File: src/rtl/fetch_stage.sv
// fetch_stage -- IF stage of a single-issue in-order pipeline.
// Owns the PC, drives the instruction memory address combinationally and
// registers the fetched word into the IF/ID register for decode.
// Optional feature: define FETCH_MISALIGN_CHECK_EN to reject redirect targets
// that are not word aligned. A rejected redirect holds the PC, inserts a
// bubble and pulses misalign_fault. Without the macro, the low two target
// bits are cleared and misalign_fault is tied low.
module fetch_stage #(
    parameter int                 A_WIDTH      = 32,
    parameter logic [A_WIDTH-1:0] RESET_VECTOR = 32'hBFC00000
) (
    input  logic               clk,
    input  logic               rst,
    input  logic               stall,
    input  logic               flush,
    input  logic [1:0]         pc_src,
    input  logic [A_WIDTH-1:0] branch_target,
    input  logic [A_WIDTH-1:0] jalr_target,
    output logic [A_WIDTH-1:0] imem_addr,
    input  logic [31:0]        imem_dout,
    output logic [31:0]        instr_d,
    output logic [A_WIDTH-1:0] pc_d,
    output logic [A_WIDTH-1:0] pc_plus4_d,
    output logic               valid_d,
    output logic [31:0]        fetch_count,
    output logic               misalign_fault
);

    localparam logic [31:0]        NOP    = 32'h00000013;
    localparam logic [A_WIDTH-1:0] PC_INC = A_WIDTH'(4);

    // IF/ID pipeline register contents
    typedef struct packed {
        logic [31:0]        instr;
        logic [A_WIDTH-1:0] pc;
        logic [A_WIDTH-1:0] pc_plus4;
        logic               valid;
    } ifid_t;

    logic [A_WIDTH-1:0] pc_q;
    logic [A_WIDTH-1:0] pc_next;
    logic [A_WIDTH-1:0] pc_inc;
    logic [A_WIDTH-1:0] tgt_sel;
    logic [A_WIDTH-1:0] tgt_load;
    logic               redirect;
    logic               tgt_reject;
    logic               advance;
    ifid_t              ifid_q;
    ifid_t              ifid_next;
    logic [31:0]        count_q;

    // Fetch address is the PC itself; no extra latency to the memory
    assign imem_addr = pc_q;

    // Sequential increment wraps naturally at 2^A_WIDTH
    assign pc_inc = pc_q + PC_INC;

    // Only encodings 01 and 10 redirect; 11 behaves like sequential fetch
    assign redirect = (pc_src == 2'b01) || (pc_src == 2'b10);

    // Select the redirect target source
    always_comb begin
        tgt_sel = branch_target;
        if (pc_src == 2'b10) tgt_sel = jalr_target;
    end

`ifdef FETCH_MISALIGN_CHECK_EN
    logic fault_q;

    // Unaligned targets are refused rather than silently rounded
    assign tgt_reject = redirect && (tgt_sel[1:0] != 2'b00);
    assign tgt_load   = tgt_sel;

    // Fault flag is high only for the edge that saw the rejected redirect
    always_ff @(posedge clk) begin
        if (rst) fault_q <= 1'b0;
        else     fault_q <= tgt_reject;
    end

    assign misalign_fault = fault_q;
`else
    assign tgt_reject     = 1'b0;
    assign tgt_load       = {tgt_sel[A_WIDTH-1:2], 2'b00};
    assign misalign_fault = 1'b0;
`endif

    // A real instruction is delivered only when nothing overrides the advance
    assign advance = !redirect && !flush && !stall;

    // Next PC: redirect/flush beat stall, stall beats sequential advance
    always_comb begin
        pc_next = pc_inc;
        if (redirect) begin
            pc_next = tgt_reject ? pc_q : tgt_load;
        end else if (flush) begin
            pc_next = pc_inc;
        end else if (stall) begin
            pc_next = pc_q;
        end
    end

    // Next IF/ID contents: bubble on redirect/flush, hold on stall
    always_comb begin
        ifid_next = ifid_q;
        if (redirect || flush) begin
            ifid_next.instr = NOP;
            ifid_next.valid = 1'b0;
        end else if (!stall) begin
            ifid_next.instr    = imem_dout;
            ifid_next.pc       = pc_q;
            ifid_next.pc_plus4 = pc_inc;
            ifid_next.valid    = 1'b1;
        end
    end

    // PC and IF/ID register update; reset discards any pending redirect/stall
    always_ff @(posedge clk) begin
        if (rst) begin
            pc_q            <= RESET_VECTOR;
            ifid_q.instr    <= NOP;
            ifid_q.pc       <= '0;
            ifid_q.pc_plus4 <= '0;
            ifid_q.valid    <= 1'b0;
        end else begin
            pc_q   <= pc_next;
            ifid_q <= ifid_next;
        end
    end

    // Count every edge that hands a valid instruction to decode
    always_ff @(posedge clk) begin
        if (rst)          count_q <= '0;
        else if (advance) count_q <= count_q + 32'd1;
    end

    assign instr_d     = ifid_q.instr;
    assign pc_d        = ifid_q.pc;
    assign pc_plus4_d  = ifid_q.pc_plus4;
    assign valid_d     = ifid_q.valid;
    assign fetch_count = count_q;

endmodule

File: config.mk
export PLATFORM = asap7
export DESIGN_NAME = fetch_stage
export DESIGN_NICKNAME = d
export VERILOG_FILES = /design/src/rtl/fetch_stage.sv
export SDC_FILE = /design/constraint.sdc
export NUM_CORES = 1
export LEC_CHECK = 0
export BUFFER_PORTS_ARGS = -buffer_cell BUFx4_ASAP7_75t_R
export CAP_MARGIN = 20
export CORE_MARGIN = 1.2
export CORE_UTILIZATION = 57
export CORNER = TC
export CTS_CLUSTER_DIAMETER = 40
export DETAILED_ROUTE_END_ITERATION = 10
export GPL_ROUTABILITY_DRIVEN = 0
export MAX_ROUTING_LAYER = M5
export PLACE_DENSITY = 0.87
export SLEW_MARGIN = 20
export SYNTH_ARGS = -nofsm -noshare
export SYNTH_HDL_FRONTEND = slang
export SYNTH_SLANG_ARGS = --single-unit
File: constraint.sdc
# times in ps, capacitances in fF
create_clock -name clk -period 590 [get_ports clk]
set_clock_uncertainty 10 [all_clocks]
set_input_delay 118 -clock clk [delete_from_list [all_inputs] [get_ports clk]]
set_output_delay 118 -clock clk [all_outputs]
set_load 1 [all_outputs]
File: asap7_excerpts/config.mk
# Excerpt of asap7/config.mk
# A value set with ?= is a default, which the design's own settings replace.
export DONT_USE_CELLS          = *x1p*_ASAP7* *xp*_ASAP7*
export DONT_USE_CELLS          += SDF* ICG*
export IO_PLACER_H             ?= M4
export IO_PLACER_V             ?= M5
export PLACE_DENSITY ?= 0.60
export MIN_ROUTING_LAYER       ?= M2
export MIN_CLK_ROUTING_LAYER   ?= M4
export MAX_ROUTING_LAYER       ?= M7
File: asap7_excerpts/tech.lef
# Excerpt of asap7/lef/asap7_tech_1x_201209.lef
LAYER M1
  TYPE ROUTING ;
  DIRECTION VERTICAL ;
  PITCH 0.036 ;
  WIDTH 0.018 ;
END M1
LAYER M2
  TYPE ROUTING ;
  DIRECTION HORIZONTAL ;
  WIDTH 0.018 ;
  PITCH 0.045 0.036 ;
END M2
LAYER M3
  TYPE ROUTING ;
  DIRECTION VERTICAL ;
  PITCH 0.036 ;
  WIDTH 0.018 ;
END M3
LAYER M4
  TYPE ROUTING ;
  DIRECTION HORIZONTAL ;
  PITCH 0.048 ;
  WIDTH 0.024 ;
END M4
LAYER M5
  TYPE ROUTING ;
  DIRECTION VERTICAL ;
  PITCH 0.048 ;
  WIDTH 0.024 ;
END M5
LAYER M6
  TYPE ROUTING ;
  DIRECTION HORIZONTAL ;
  PITCH 0.064 ;
  WIDTH 0.032 ;
END M6
LAYER M7
  TYPE ROUTING ;
  DIRECTION VERTICAL ;
  PITCH 0.064 ;
  WIDTH 0.032 ;
  TYPE ROUTING ;
  DIRECTION VERTICAL ;
END M7
# Excerpt of asap7/lef/asap7sc7p5t_28_R_1x_220121a.lef
SITE asap7sc7p5t
  CLASS CORE ;
  SIZE 0.054 BY 0.270 ;
END asap7sc7p5t
File: asap7_excerpts/setRC.tcl
# Excerpt of asap7/setRC.tcl
# Resistance in kohm and capacitance in fF, per um of wire. Final timing uses extracted values instead.
set_layer_rc -layer M2 -resistance 4.62311E-02 -capacitance 1.84542E-01
set_layer_rc -layer M3 -resistance 3.63251E-02 -capacitance 1.53955E-01
set_layer_rc -layer M4 -resistance 2.03083E-02 -capacitance 1.89434E-01
set_layer_rc -layer M5 -resistance 1.93005E-02 -capacitance 1.71593E-01
set_layer_rc -layer M6 -resistance 1.18619E-02 -capacitance 1.76146E-01
set_layer_rc -layer M7 -resistance 1.25311E-02 -capacitance 1.47030E-01
set_wire_rc -signal -resistance 3.23151E-02 -capacitance 1.73323E-01
set_wire_rc -clock -resistance 5.13971E-02 -capacitance 1.44549E-01
File: asap7_excerpts/cells.lib
/* Excerpt of the cell library that the flow read, with its values unchanged. Cells: for some kinds
   of gate, the type with the most instances after synthesis of the first run. It also covers part
   of the worst setup path after layout of the first run. Delay tables are given for some arcs of
   that path, cut to the rows and columns near its slews and loads. Of an arc's conditions, only
   those that set its delay on the path are kept. The other tables are samples, cut to their first
   index points. Units and nominal conditions, the same in each file, are given once. Other cells,
   attributes and tables are omitted. */
/* asap7/lib/NLDM/asap7sc7p5t_AO_RVT_TT_nldm_211120.lib.gz */
library (asap7sc7p5t_AO_RVT_TT_nldm_211120) {
  delay_model : table_lookup;
  capacitive_load_unit (1,ff);
  leakage_power_unit : "1pW";
  time_unit : "1ps";
  voltage_unit : "1V";
  nom_temperature : 25;
  nom_voltage : 0.7;
  operating_conditions (PVT_0P7V_25C) {
    process : 1;
    temperature : 25;
    voltage : 0.7;
  }
  lu_table_template (delay_template_7x7_x1) {
    variable_1 : input_net_transition;
    variable_2 : total_output_net_capacitance;
  }
  cell (AO22x1_ASAP7_75t_R) {
    area : 0.13122;
    pin (Y) {
      direction : output;
      function : "(A1 * A2) + (B1 * B2)";
      max_capacitance : 46.08;
      timing () {
        related_pin : "A1";
        timing_sense : positive_unate;
        timing_type : combinational;
        when : "(A2 * !B1 * B2)";
        cell_rise (delay_template_7x7_x1) {
          index_1 ("5, 10");
          index_2 ("0.72, 1.44");
          values ( \
            "21.2655, 24.897", \
            "22.4635, 26.0923" \
          );
        }
      }
    }
    pin (A1) {
      direction : input;
      capacitance : 0.373286;
    }
    pin (A2) {
      direction : input;
      capacitance : 0.408576;
    }
    pin (B1) {
      direction : input;
      capacitance : 0.396932;
    }
    pin (B2) {
      direction : input;
      capacitance : 0.423442;
    }
  }
}
/* asap7/lib/NLDM/asap7sc7p5t_INVBUF_RVT_TT_nldm_220122.lib.gz */
library (asap7sc7p5t_INVBUF_RVT_TT_nldm_211120) {
  cell (BUFx2_ASAP7_75t_R) {
    area : 0.0729;
    leakage_power () {
      value : 136.426;
    }
    pin (Y) {
      direction : output;
      function : "A";
      max_capacitance : 92.16;
    }
    pin (A) {
      direction : input;
      capacitance : 0.534279;
    }
  }
  cell (INVx1_ASAP7_75t_R) {
    area : 0.04374;
    leakage_power () {
      value : 51.1588;
    }
    pin (Y) {
      direction : output;
      function : "!A";
      max_capacitance : 46.08;
    }
    pin (A) {
      direction : input;
      capacitance : 0.619928;
    }
  }
}
/* asap7/lib/NLDM/asap7sc7p5t_OA_RVT_TT_nldm_211120.lib.gz */
library (asap7sc7p5t_OA_RVT_TT_nldm_211120) {
  cell (OA211x2_ASAP7_75t_R) {
    area : 0.11664;
    leakage_power () {
      value : 158.446;
    }
    pin (Y) {
      direction : output;
      function : "(A1 * B * C) + (A2 * B * C)";
      max_capacitance : 92.16;
    }
    pin (A1) {
      direction : input;
      capacitance : 0.488092;
    }
    pin (A2) {
      direction : input;
      capacitance : 0.516908;
    }
    pin (B) {
      direction : input;
      capacitance : 0.393812;
    }
    pin (C) {
      direction : input;
      capacitance : 0.404454;
    }
  }
}
/* asap7/lib/NLDM/asap7sc7p5t_SEQ_RVT_TT_nldm_220123.lib */
library (asap7sc7p5t_SEQ_RVT_TT_nldm_220123) {
  lu_table_template (delay_template_7x7) {
    variable_1 : input_net_transition;
    variable_2 : total_output_net_capacitance;
  }
  power_lut_template (passive_power_template_7x1) {
    variable_1 : input_transition_time;
  }
  cell (DFFHQNx1_ASAP7_75t_R) {
    area : 0.2916;
    leakage_power () {
      value : 229.737;
    }
    pin (QN) {
      direction : output;
      function : "IQN";
      max_capacitance : 46.08;
      timing () {
        related_pin : "CLK";
        timing_sense : non_unate;
        timing_type : rising_edge;
        cell_fall (delay_template_7x7) {
          index_1 ("10, 20");
          index_2 ("2.88, 5.76");
          values ( \
            "60.6831, 73.1098", \
            "63.9543, 76.3841" \
          );
        }
      }
    }
    pin (CLK) {
      direction : input;
      capacitance : 0.474736;
      internal_power () {
        when : "(!D * !QN)";
        fall_power (passive_power_template_7x1) {
          index_1 ("5, 10");
          values ( \
            "0.573837, 0.570405" \
          );
        }
      }
    }
    pin (D) {
      direction : input;
      capacitance : 0.558822;
    }
    ff (IQN,IQNN) {
      clocked_on : "CLK";
      next_state : "!D";
    }
  }
}
/* asap7/lib/NLDM/asap7sc7p5t_SIMPLE_RVT_TT_nldm_211120.lib.gz */
library (asap7sc7p5t_SIMPLE_RVT_TT_nldm_211120) {
  lu_table_template (delay_template_7x7_x1) {
    variable_1 : input_net_transition;
    variable_2 : total_output_net_capacitance;
  }
  cell (NAND2x1_ASAP7_75t_R) {
    area : 0.08748;
    leakage_power () {
      value : 91.2355;
    }
    pin (Y) {
      direction : output;
      function : "(!A) + (!B)";
      max_capacitance : 46.08;
    }
    pin (A) {
      direction : input;
      capacitance : 0.990183;
    }
    pin (B) {
      direction : input;
      capacitance : 0.990331;
    }
  }
  cell (OR2x2_ASAP7_75t_R) {
    area : 0.08748;
    pin (Y) {
      direction : output;
      function : "(A) + (B)";
      max_capacitance : 92.16;
      timing () {
        related_pin : "B";
        timing_sense : positive_unate;
        timing_type : combinational;
        cell_fall (delay_template_7x7_x1) {
          index_1 ("20, 40");
          index_2 ("1.44, 2.88");
          values ( \
            "27.3217, 30.7461", \
            "33.2661, 36.7419" \
          );
        }
      }
    }
    pin (A) {
      direction : input;
      capacitance : 0.506717;
    }
    pin (B) {
      direction : input;
      capacitance : 0.520764;
    }
  }
  cell (OR4x1_ASAP7_75t_R) {
    area : 0.10206;
    pin (Y) {
      direction : output;
      function : "(A) + (B) + (C) + (D)";
      max_capacitance : 46.08;
      timing () {
        related_pin : "C";
        timing_sense : positive_unate;
        timing_type : combinational;
        cell_fall (delay_template_7x7_x1) {
          index_1 ("40, 80, 160");
          index_2 ("1.44, 2.88, 5.76, 11.52");
          values ( \
            "46.9748, 53.553, 64.5761, 84.3151", \
            "53.1594, 59.9944, 71.2785, 91.1183", \
            "62.252, 69.3914, 80.9664, 101.113" \
          );
        }
      }
    }
    pin (A) {
      direction : input;
      capacitance : 0.596175;
    }
    pin (B) {
      direction : input;
      capacitance : 0.551855;
    }
    pin (C) {
      direction : input;
      capacitance : 0.547777;
    }
    pin (D) {
      direction : input;
      capacitance : 0.567232;
    }
  }
  cell (XNOR2x2_ASAP7_75t_R) {
    area : 0.16038;
    pin (Y) {
      direction : output;
      function : "(A * B) + (!A * !B)";
      max_capacitance : 92.16;
      timing () {
        related_pin : "B";
        timing_sense : negative_unate;
        timing_type : combinational;
        when : "!A";
        cell_rise (delay_template_7x7_x1) {
          index_1 ("5, 10, 20, 40");
          index_2 ("1.44, 2.88, 5.76");
          values ( \
            "28.2009, 31.5034, 37.5101", \
            "29.7374, 33.0178, 39.0257", \
            "32.7222, 36.0274, 42.0367", \
            "37.669, 40.9712, 46.978" \
          );
        }
      }
    }
    pin (A) {
      direction : input;
      capacitance : 0.972655;
    }
    pin (B) {
      direction : input;
      capacitance : 0.940348;
    }
  }
}
Use of the excerpt's cells after synthesis of the first run.
Cells by type: INVx1 (number 165, area of all instances 7.217 µm²); DFFHQNx1 (number 155, area of all instances 45.198 µm²); OA211x2 (number 93, area of all instances 10.848 µm²); NAND2x1 (number 66, area of all instances 5.774 µm²); BUFx2 (number 60, area of all instances 4.374 µm²); OR2x2 (number 49, area of all instances 4.287 µm²); XNOR2x2 (number 22, area of all instances 3.528 µm²); OR4x1 (number 22, area of all instances 2.245 µm²); AO22x1 (number 8, area of all instances 1.050 µm²); other types (25) (number 240, area of all instances 25.413 µm²); total (number 880, area of all instances 109.933 µm²).

Slew, load and delay along the final worst setup path of the first run. Loads are pin plus wire capacitance. Wire resistance can move a delay away from a plain table lookup.

Path type: flip-flop to flip-flop. Clock arrival at the launching flip-flop: 83.0 ps.

Arcs: DFFHQNx1 (arc CLK to QN, transitions rise to fall, wire delay to the input 0.0 ps, input slew 16.3 ps, load 3.90 fF, arc delay 66.9 ps, arrival at the output 149.9 ps); OR4x1 (arc B to Y, transitions fall to fall, wire delay to the input 0.3 ps, input slew 43.1 ps, load 9.00 fF, arc delay 74.4 ps, arrival at the output 224.6 ps); OR3x1 (arc A to Y, transitions fall to fall, wire delay to the input 2.1 ps, input slew 74.0 ps, load 11.35 fF, arc delay 79.7 ps, arrival at the output 306.5 ps); OR4x1 (arc C to Y, transitions fall to fall, wire delay to the input 3.1 ps, input slew 88.8 ps, load 3.64 fF, arc delay 63.7 ps, arrival at the output 373.3 ps); OR2x2 (arc B to Y, transitions fall to fall, wire delay to the input 0.6 ps, input slew 36.5 ps, load 1.46 fF, arc delay 32.2 ps, arrival at the output 406.1 ps); XNOR2x2 (arc B to Y, transitions fall to rise, wire delay to the input 0.1 ps, input slew 11.8 ps, load 0.42 fF, arc delay 27.9 ps, arrival at the output 434.2 ps); AO22x1 (arc A1 to Y, transitions rise to rise, wire delay to the input 0.0 ps, input slew 8.5 ps, load 0.59 fF, arc delay 21.5 ps, arrival at the output 455.7 ps).

Data arrival time: 455.7 ps. Required time: 647.9 ps. Setup slack: 192.2 ps.

==> impl_metrics.yaml, run 1 <==
status:
  outcome: "completed"
power:
  p_comb_frac: 0.164
  p_per_area_mw_per_mm2: 5770
  pwr-share-clk: 0.411
  seqPwrFrac: 0.425
  ir_worst_vdd_mv: 2.42
  sw_frac_of_total: 0.244
  p_int_mw: 0.615
  power_leakage_nw: 143
  p_switching_mw: 0.198
  power.total_mw: 0.813
cts:
  cts_tree: "done"
  cts.sinks: 155
  numCtsBuffers: 17
  hold_buffers: 0
  cts_resized: 0
  cts-root-buf: "BUFx4"
  post-cts-setup-buffer-count: 0
  path_clk_slew_ps: 16
  htree_levels: 4
  worstSkewPairLatency_ps: 84
  clk_path_buf_depth: 2
floorplan:
  die_h_um: 16.3
  io_pins: 264
  num_rows: 50
  core_region_area_um2: 187
  chipWidth_um: 16.3
  start_util: 0.589
  dieArea_um2: 265
global_routing:
  grt_overflow: 0
  grt_pass1_vias: 7818
  grt_pass1_wl_mm: 4.05
  grt_use_total: 0.155
  grt_max_degree: 100
synthesis:
  synthCells: 880
  synth_area_um2: 110
  synth-xor-area-share: 0.0353
  synth_comb_area_leader: "compound AO/OA/AOI/OAI gates"
  syn_area_per_cell_um2: 0.125
  yosysSeqAreaShare: 0.411
  synth-seq-cells: 155
  synth_cell_types: 34
  synth_compound_area_frac: 0.224
  synth-simple-area-share: 0.219
  yosysWarnings: 1
  synthAdderAreaFrac: 0
detailed_routing:
  num_vias: 8541
  wl_m3_mm: 1.22
  avgViaCountPerCell: 7.05
  m2_length_um: 997
  postRouteAntennaNets: 0
  top_layer: "M5"
  drc: 0
  wl_m4_um: 312
  firstDrtPassIters: 4
  first_iter_violations: 200
  wl_per_cell_um: 2.19
  totalWireLength_mm: 2.66
cells_and_area:
  area_growth_pct: 28.3
  fillers: 938
  final_cell_area_um2: 141
  drive_above_1_share: 0.457
  layout.nets: 1201
  n_antenna_cell: 0
setup_path:
  crit_top_cell: "OR4x1"
  critPathSlowestCell: "OR3x1"
  r2r_cells: 6
  cp_slowest_stage_delay_ps: 80
  cp.arrival_ps: 456
  cp-start-kind: "flop"
  critical_path_class: "flop to flop"
  crit_path_max_fanout: 13
  crit_path_cell_trace: "OR4x1, OR3x1, OR4x1, OR2x2, XNOR2x2, AO22x1"
  worst_setup_path_end_kind: "flop"
  critical_path.startpoint: "imem_addr[3]"
  reg2reg_to: "pc_plus4_d[30]"
  rr_startpoint: "imem_addr[3]"
  required_ps: 648
  cp-endpoint: "pc_plus4_d[30]"
  r2r_setup_slack_ps: 192
sta:
  max_freq_mhz: 2510
  finalSetupViolations: 0
  finalHoldViolCount: 0
  rsz0062_at_grt: "false"
  tightestPinTransition_ps: 233
  slew_headroom: 0.273
  fin_setup_tns_ps: 0
  fin_crit_sh: 0.674
  holdWs_ps: 48.3
  finalCriticalPeriod_ps: 398
  slew_viol_final: 0
placement:
  dpl_cell_area_um2: 135
  post-dp-hpwl_mm: 1.96
  port-buffer-count: 252
job:
  maxCapViolations: 0
worst_hold_path:
  hp-class: "flop to flop"
cell usage after synthesis (all sizes together):
cell | instances | area [um2]
AND2 | 27 | 2.36
AND3 | 30 | 2.70
AND4 | 4 | 0.408
AO21 | 25 | 2.19
AO22 | 8 | 1.05
AO221 | 16 | 2.33
AO222 | 6 | 1.05
AO32 | 4 | 0.467
AOI21 | 6 | 0.700
AOI211 | 7 | 1.22
AOI22 | 8 | 1.17
AOI221 | 3 | 0.612
BUF | 65 | 4.93
DFFHQN | 155 | 45.2
INV | 165 | 7.22
NAND2 | 66 | 5.77
NOR2 | 26 | 2.27
NOR3 | 2 | 0.321
OA21 | 12 | 1.22
OA211 | 93 | 10.8
OAI21 | 15 | 1.75
OR2 | 49 | 4.29
OR3 | 38 | 3.34
OR4 | 23 | 2.36
OR5 | 2 | 0.233
TIELO | 1 | 0.0437
XNOR2 | 23 | 3.70
XOR2 | 1 | 0.175
critical path: cells and delay by family, from the launching register on:
kind            cells  cell delay (ps)
xor+xnor            1               28
compound gates      1               21
simple gates        4              250
flops               1               67
area by class of cell:
type,count,area (um2),share of cell area
Multi-Input combinational cell,494,52.5,0.373
Timing Repair Buffer,259,26.3,0.187
Tie cell,7,0.306,0.00217
Sequential cell,155,45.2,0.321
Tap cell,100,2.92,0.0207
Inverter,165,7.23,0.0513
Clock inverter,7,0.933,0.00662
Clock buffer,25,5.54,0.0393
registers in the layout, summed over array words and instances, names as in the netlist:
| register | flops |
|---|---|
| fetch_count | 32 |
| imem_addr | 30 |
| pc_d | 30 |
| pc_plus4_d | 30 |
| valid_d | 1 |
| instr_d | 32 |
worst min-delay path by stage:
stage | start | cells past startpoint | slack (ps) | endpoint
finish | fetch_count[21] | 1 | 48 | fetch_count[21]
global route | fetch_count[21] | 1 | 52 | fetch_count[21]
CTS | fetch_count[21] | 1 | 49 | fetch_count[21]
detailed placement | fetch_count[21] | 1 | 48 | fetch_count[21]
global placement | fetch_count[21] | 1 | 48 | fetch_count[21]
floorplan | fetch_count[21] | 1 | 45 | fetch_count[21]
per-layer routing:
| layer | track usage | vias up |
|---|---|---|
| M1 | - | 3361 |
| M2 | 0.269 | 4441 |
| M3 | 0.228 | 591 |
| M4 | 0.0448 | 148 |
| M5 | 0.0407 | 0 |
| M6 | - | 0 |
| M7 | - | - |
cells in the final DEF, fill, tap and decap left out, types with 2 or more instances in the layout:
cell | synthesis | final
BUFx3 | 3 | 7
NAND2x1 | 66 | 66
AOI211x1 | 7 | 7
AO22x1 | 8 | 8
TIELOx1 | 1 | 7
OR2x2 | 49 | 49
AO222x2 | 6 | 6
AND3x2 | 5 | 5
AO221x1 | 16 | 16
AOI22x1 | 8 | 8
AND3x1 | 25 | 25
AOI21x1 | 6 | 6
AO21x1 | 25 | 25
BUFx4 | 0 | 253
OR4x1 | 22 | 22
AO32x1 | 4 | 4
BUFx2 | 60 | 3
INVx5 | 0 | 2
BUFx10 | 0 | 17
XNOR2x2 | 22 | 22
INVx1 | 165 | 164
DFFHQNx1 | 155 | 155
OA211x2 | 93 | 93
OA21x2 | 12 | 12
INVx6 | 0 | 2
OR3x1 | 37 | 37
OR5x1 | 2 | 2
BUFx24 | 0 | 4
AND2x2 | 27 | 27
NOR3x1 | 2 | 2
AND4x1 | 4 | 4
OAI21x1 | 15 | 15
AOI221x1 | 3 | 3
INVx3 | 0 | 2
NOR2x1 | 26 | 26
power by group through the flow:
| stage | registers, mW | clock network (mW) | logic [mW] |
|---|---|---|---|
| 3_3_place_gp | 0.355 | 0 | 0.132 |
| 2_1_floorplan | 0.353 | 0 | 0.0851 |
| 6_report | 0.346 | 0.334 | 0.134 |
| 5_1_grt | 0.346 | 0.345 | 0.140 |
| 3_5_place_dp | 0.356 | 0 | 0.133 |
| 4_1_cts | 0.346 | 0.335 | 0.134 |
logic make-up after synthesis:
| group | after synthesis |
|---|---|
| buf+inv | 230 |
| xor+xnor | 24 |
| compound gates | 203 |
| other cells | 1 |
| simple gates | 267 |
| flops | 155 |
metrics by stage:
step | setup slack (ps) | instances | util
floorplan | 177 | 886 | -
global placement | 131 | 1180 | 0.721
detailed placement | 130 | 1180 | 0.721
CTS | 195 | 1212 | 0.756
global route | 181 | 1212 | 0.756
finish | 192 | 1212 | 0.756
Note: power is estimated with default switching activity, not from simulation.
==> inputs of run 2 (changes only) <==
- CORE_UTILIZATION: 57 -> 53
- PLACE_DENSITY: 0.87 -> 0.82
- clock period: 590 -> 400 ps (I/O delays scaled with it)
==> run 2 against run 1 <==
Clock power up 33%. Routed wire length is 0.60% higher. Hold slack got worse by 28 ps. Non-clock buffer count rose by 16. Final cell count is 1.6% higher. Global-route usage decreased by 0.93 points. Setup slack worse by 150 ps. Sequential power grew 47%.
==> impl_metrics.yaml, run 2 (same netlist as run 1, synthesis figures left out) <==
status:
  outcome: "completed"
worst_hold_path:
  hold_depth: 4
  hold_end: "instr_d[4]"
  hp-class: "input pin to flop"
  min_from: "imem_dout[4]"
cells_and_area:
  final_cells: 1231
  final_common_cell: "BUFx4"
  drive_above_1_share: 0.464
  final_cell_mix: "253 x BUFx4, 164 x INVx1, 155 x DFFHQNx1"
  layout.nets: 1217
  ff_latch_area_um2: 45.2
  fillers: 1075
  multi_input_area_um2: 52.5
  n_antenna_cell: 0
  area_growth_pct: 29.3
cts:
  post-cts-setup-buffer-count: 0
  htree_levels: 4
  numCtsBuffers: 17
  cts_tree: "done"
  worstSkewPairLatency_ps: 87
  path_clk_slew_ps: 17
  cts-root-buf: "BUFx4"
  cts_resized: 0
  hold_buffers: 0
  cts.sinks: 155
  clk_path_buf_depth: 2
detailed_routing:
  postRouteAntennaNets: 0
  firstDrtPassIters: 4
  num_vias: 8706
  wl_m3_mm: 1.18
  avgViaCountPerCell: 7.07
  first_iter_violations: 173
  totalWireLength_mm: 2.68
  wl_m4_um: 299
  drc: 0
  wl_per_cell_um: 2.17
  m2_length_mm: 1.07
power:
  p_per_area_mw_per_mm2: 8120
  power_leakage_nw: 145
  ir_worst_vdd_mv: 2.99
  power.total_mw: 1.15
setup_path:
  critical_path_class: "flop to flop"
  cp-start-kind: "flop"
  cp.arrival_ps: 412
  r2r_cells: 7
  crit_path_max_fanout: 9
  rr_startpoint: "imem_addr[6]"
  worst_setup_path_end_kind: "flop"
  required_ps: 456
  r2r_setup_slack_ps: 45
  reg2reg_to: "imem_addr[19]"
floorplan:
  num_rows: 52
  io_pins: 264
  die_h_um: 16.8
  chipWidth_um: 16.8
  dieArea_um2: 282
  core_region_area_um2: 201
  start_util: 0.547
sta:
  rsz0062_at_grt: "false"
  finalCriticalPeriod_ps: 355
  finalSetupViolations: 0
  slew_viol_final: 0
  fin_setup_tns_ps: 0
  slew_headroom: 0.668
  fin_crit_sh: 0.888
  finalHoldViolCount: 0
  tightestPinTransition_ps: 106
  max_freq_mhz: 2810
placement:
  post-dp-hpwl_mm: 2.00
  dp.cells: 1200
  port-buffer-count: 252
job:
  maxCapViolations: 0
global_routing:
  grt_use_total: 0.145
  grt_pass1_wl_mm: 4.08
  grt_max_degree: 63
  grt_pass1_vias: 7902
  grt_overflow: 0
## run 2: changes by cell type in the layout (fill, tap and decap cells not counted), sizes merged
cell	before	now
INV	171	173
BUF	284	297
## run 2: area by class of cell
type,instances,area share
well taps,104,0.0213
clock buffers,22,0.0326
flip-flops and latches,155,0.318
multi-input cells,494,0.370
repair buffers,275,0.198
tie cells,7,0.00215
inverters,165,0.0509
clock inverters,9,0.00769
## run 2: worst max-delay path by stage
stage / start / endpoint / slack (ps) / cells after the start
3_3_place_gp: pc_src[0] / fetch_count[26] / 14 / 8
6_report: imem_addr[6] / imem_addr[19] / 45 / 7
2_1_floorplan: pc_src[1] / fetch_count[24] / 25 / 9
5_1_grt: imem_addr[6] / imem_addr[19] / 37 / 7
3_5_place_dp: pc_src[0] / fetch_count[26] / 12 / 8
4_1_cts: imem_addr[6] / imem_addr[19] / 50 / 7
## run 2: layer usage
metal,part of all wire,vias up,track usage
M4,0.11,141,0.0388
M7,0,-,-
M1,-,3393,-
M6,0,0,-
M2,0.40,4560,0.272
M3,0.44,612,0.200
M5,0.049,0,0.0387
## run 2: critical path: stages, from the launching register on
cell and delay [ps]:
DFFHQNx1 72, OR3x1 52, OR3x1 50, BUFx3 36
OR4x1 40, AO21x1 25, OA211x2 33, AOI211x1 15
## run 2: metrics by stage
step	hold slack [ps]	worst slack (ps)	util	area [um2]
CTS	21.8	50.0	0.707	142
detailed placement	48.8	12.3	0.679	136
global placement	47.1	14.0	0.679	136
global route	19.8	37.3	0.707	142
floorplan	44.6	24.6	-	110
finish	20.3	44.6	0.707	142
## run 2: power by group
part | switching [mW] | total [mW] | internal (mW)
combinational | 0.0842 | 0.199 | 0.115
clock | 0.191 | 0.445 | 0.255
sequential | 0.0184 | 0.509 | 0.491
total | 0.293 | 1.15 | 0.861
==> inputs of run 3 (changes only) <==
- CORE_ASPECT_RATIO: unset -> 0.8
==> run 3 against run 2 <==
Hold slack better by 3.2 ps. Power is 1.3% higher. Final area about the same. Clock power up 3%. Setup slack improved by 3.9 ps. Critical path type unchanged. Critical endpoint is now imem_addr[20]. Largest power group unchanged.
==> impl_metrics.yaml, run 3 (same netlist as run 1, synthesis figures left out) <==
status:
  outcome: "completed"
floorplan:
  dieArea_um2: 283
  core_region_area_um2: 204
  chipWidth_um: 18.5
  io_pins: 264
  die_h_um: 15.3
  start_util: 0.540
  num_rows: 47
placement:
  post-dp-hpwl_mm: 2.02
  dp.cells: 1188
  port-buffer-count: 252
  dp_slack_ps: 13.8
  dpl_cell_area_um2: 136
detailed_routing:
  firstDrtPassIters: 4
  first_iter_violations: 301
  wl_per_cell_um: 2.22
  m2_length_mm: 1.09
  avgViaCountPerCell: 7.11
  num_vias: 8670
  drc: 0
  wl_m4_um: 344
  totalWireLength_mm: 2.71
  wl_m3_mm: 1.15
  postRouteAntennaNets: 0
cts:
  numCtsBuffers: 17
  cts_resized: 0
  cts-root-buf: "BUFx4"
  cts.sinks: 155
  cts_tree: "done"
  path_clk_slew_ps: 17
  worstSkewPairLatency_ps: 85
  post-cts-setup-buffer-count: 0
  htree_levels: 4
  clk_path_buf_depth: 2
  hold_buffers: 0
setup_path:
  cp-start-kind: "flop"
  required_ps: 457
  critical_path_class: "flop to flop"
  worst_setup_path_end_kind: "flop"
  crit_path_max_fanout: 7
  r2r_cells: 7
  cp.arrival_ps: 408
global_routing:
  grt_use_total: 0.149
  grt_use_m4: 0.0436
  grt_max_degree: 100
  busiest_layer: "M2"
  grt_pass1_vias: 8089
  grt_overflow: 0
  grt.m3_usage: 0.201
  use_m2: 0.280
  grt_pass1_wl_mm: 4.14
sta:
  holdWs_ps: 23.5
  finalCriticalPeriod_ps: 351
  tightestPinTransition_ps: 135
  slew_headroom: 0.578
  finalHoldViolCount: 0
  fin_crit_sh: 0.879
  finalSetupViolations: 0
  fin_ws_ps: 48.5
  slew_viol_final: 0
  rsz0062_at_grt: "false"
  max_freq_mhz: 2850
  fin_setup_tns_ps: 0
power:
  power_leakage_nw: 145
  p_per_area_mw_per_mm2: 8220
  power.total_mw: 1.17
  ir_worst_vdd_mv: 6.04
cells_and_area:
  n_antenna_cell: 0
  layout.nets: 1215
  final_cell_mix: "253 x BUFx4, 164 x INVx1, 155 x DFFHQNx1"
  final_cell_area_um2: 142
  drive_above_1_share: 0.464
  final_util: 0.699
  final_cells: 1220
  fillers: 1065
  area_growth_pct: 29.4
  final_common_cell: "BUFx4"
worst_hold_path:
  hp-class: "input pin to flop"
  hold_depth: 4
job:
  maxCapViolations: 0
==> run 3: routing by layer <==
metal | up-vias | part of all wire
M1 | 3389 | -
M2 | 4506 | 0.40
M3 | 636 | 0.42
M4 | 139 | 0.13
M5 | 0 | 0.047
M6 | 0 | 0
M7 | - | 0
==> run 3: critical path: stages (launching register included) <==
cell	delay, ps
DFFHQNx1	70
OR3x1	53
OR3x1	55
BUFx3	37
NOR2x1	20
XNOR2x2	40
OA211x2	32
AOI211x1	14
==> run 3: power breakdown <==
| part | internal, mW | switching (mW) | total, mW |
|---|---|---|---|
| sequential | 0.491 | 0.0180 | 0.509 |
| combinational | 0.115 | 0.0853 | 0.200 |
| clock | 0.259 | 0.201 | 0.460 |
| total | 0.864 | 0.304 | 1.17 |
==> run 3: path summary, 6_finish.rpt <==
path / startpoint / to / slack, ps
setup / recovery: imem_addr[6] / imem_addr[20] / 49
hold / removal: imem_dout[0] / instr_d[0] / 24
setup reg to reg: imem_addr[6] / imem_addr[20] / 49
hold reg to reg: fetch_count[21] / fetch_count[21] / 50
==> run 3: final cells by class <==
| class | count | area [um2] | share of cell area |
|---|---|---|---|
| multi-input combinational | 494 | 52.5 | 0.369 |
| tap | 94 | 2.74 | 0.0193 |
| inverter | 165 | 7.23 | 0.0508 |
| clock inverter | 10 | 1.75 | 0.0123 |
| timing repair buffer | 273 | 27.8 | 0.196 |
| sequential | 155 | 45.2 | 0.318 |
| clock buffer | 22 | 4.64 | 0.0326 |
| tie | 7 | 0.306 | 0.00215 |
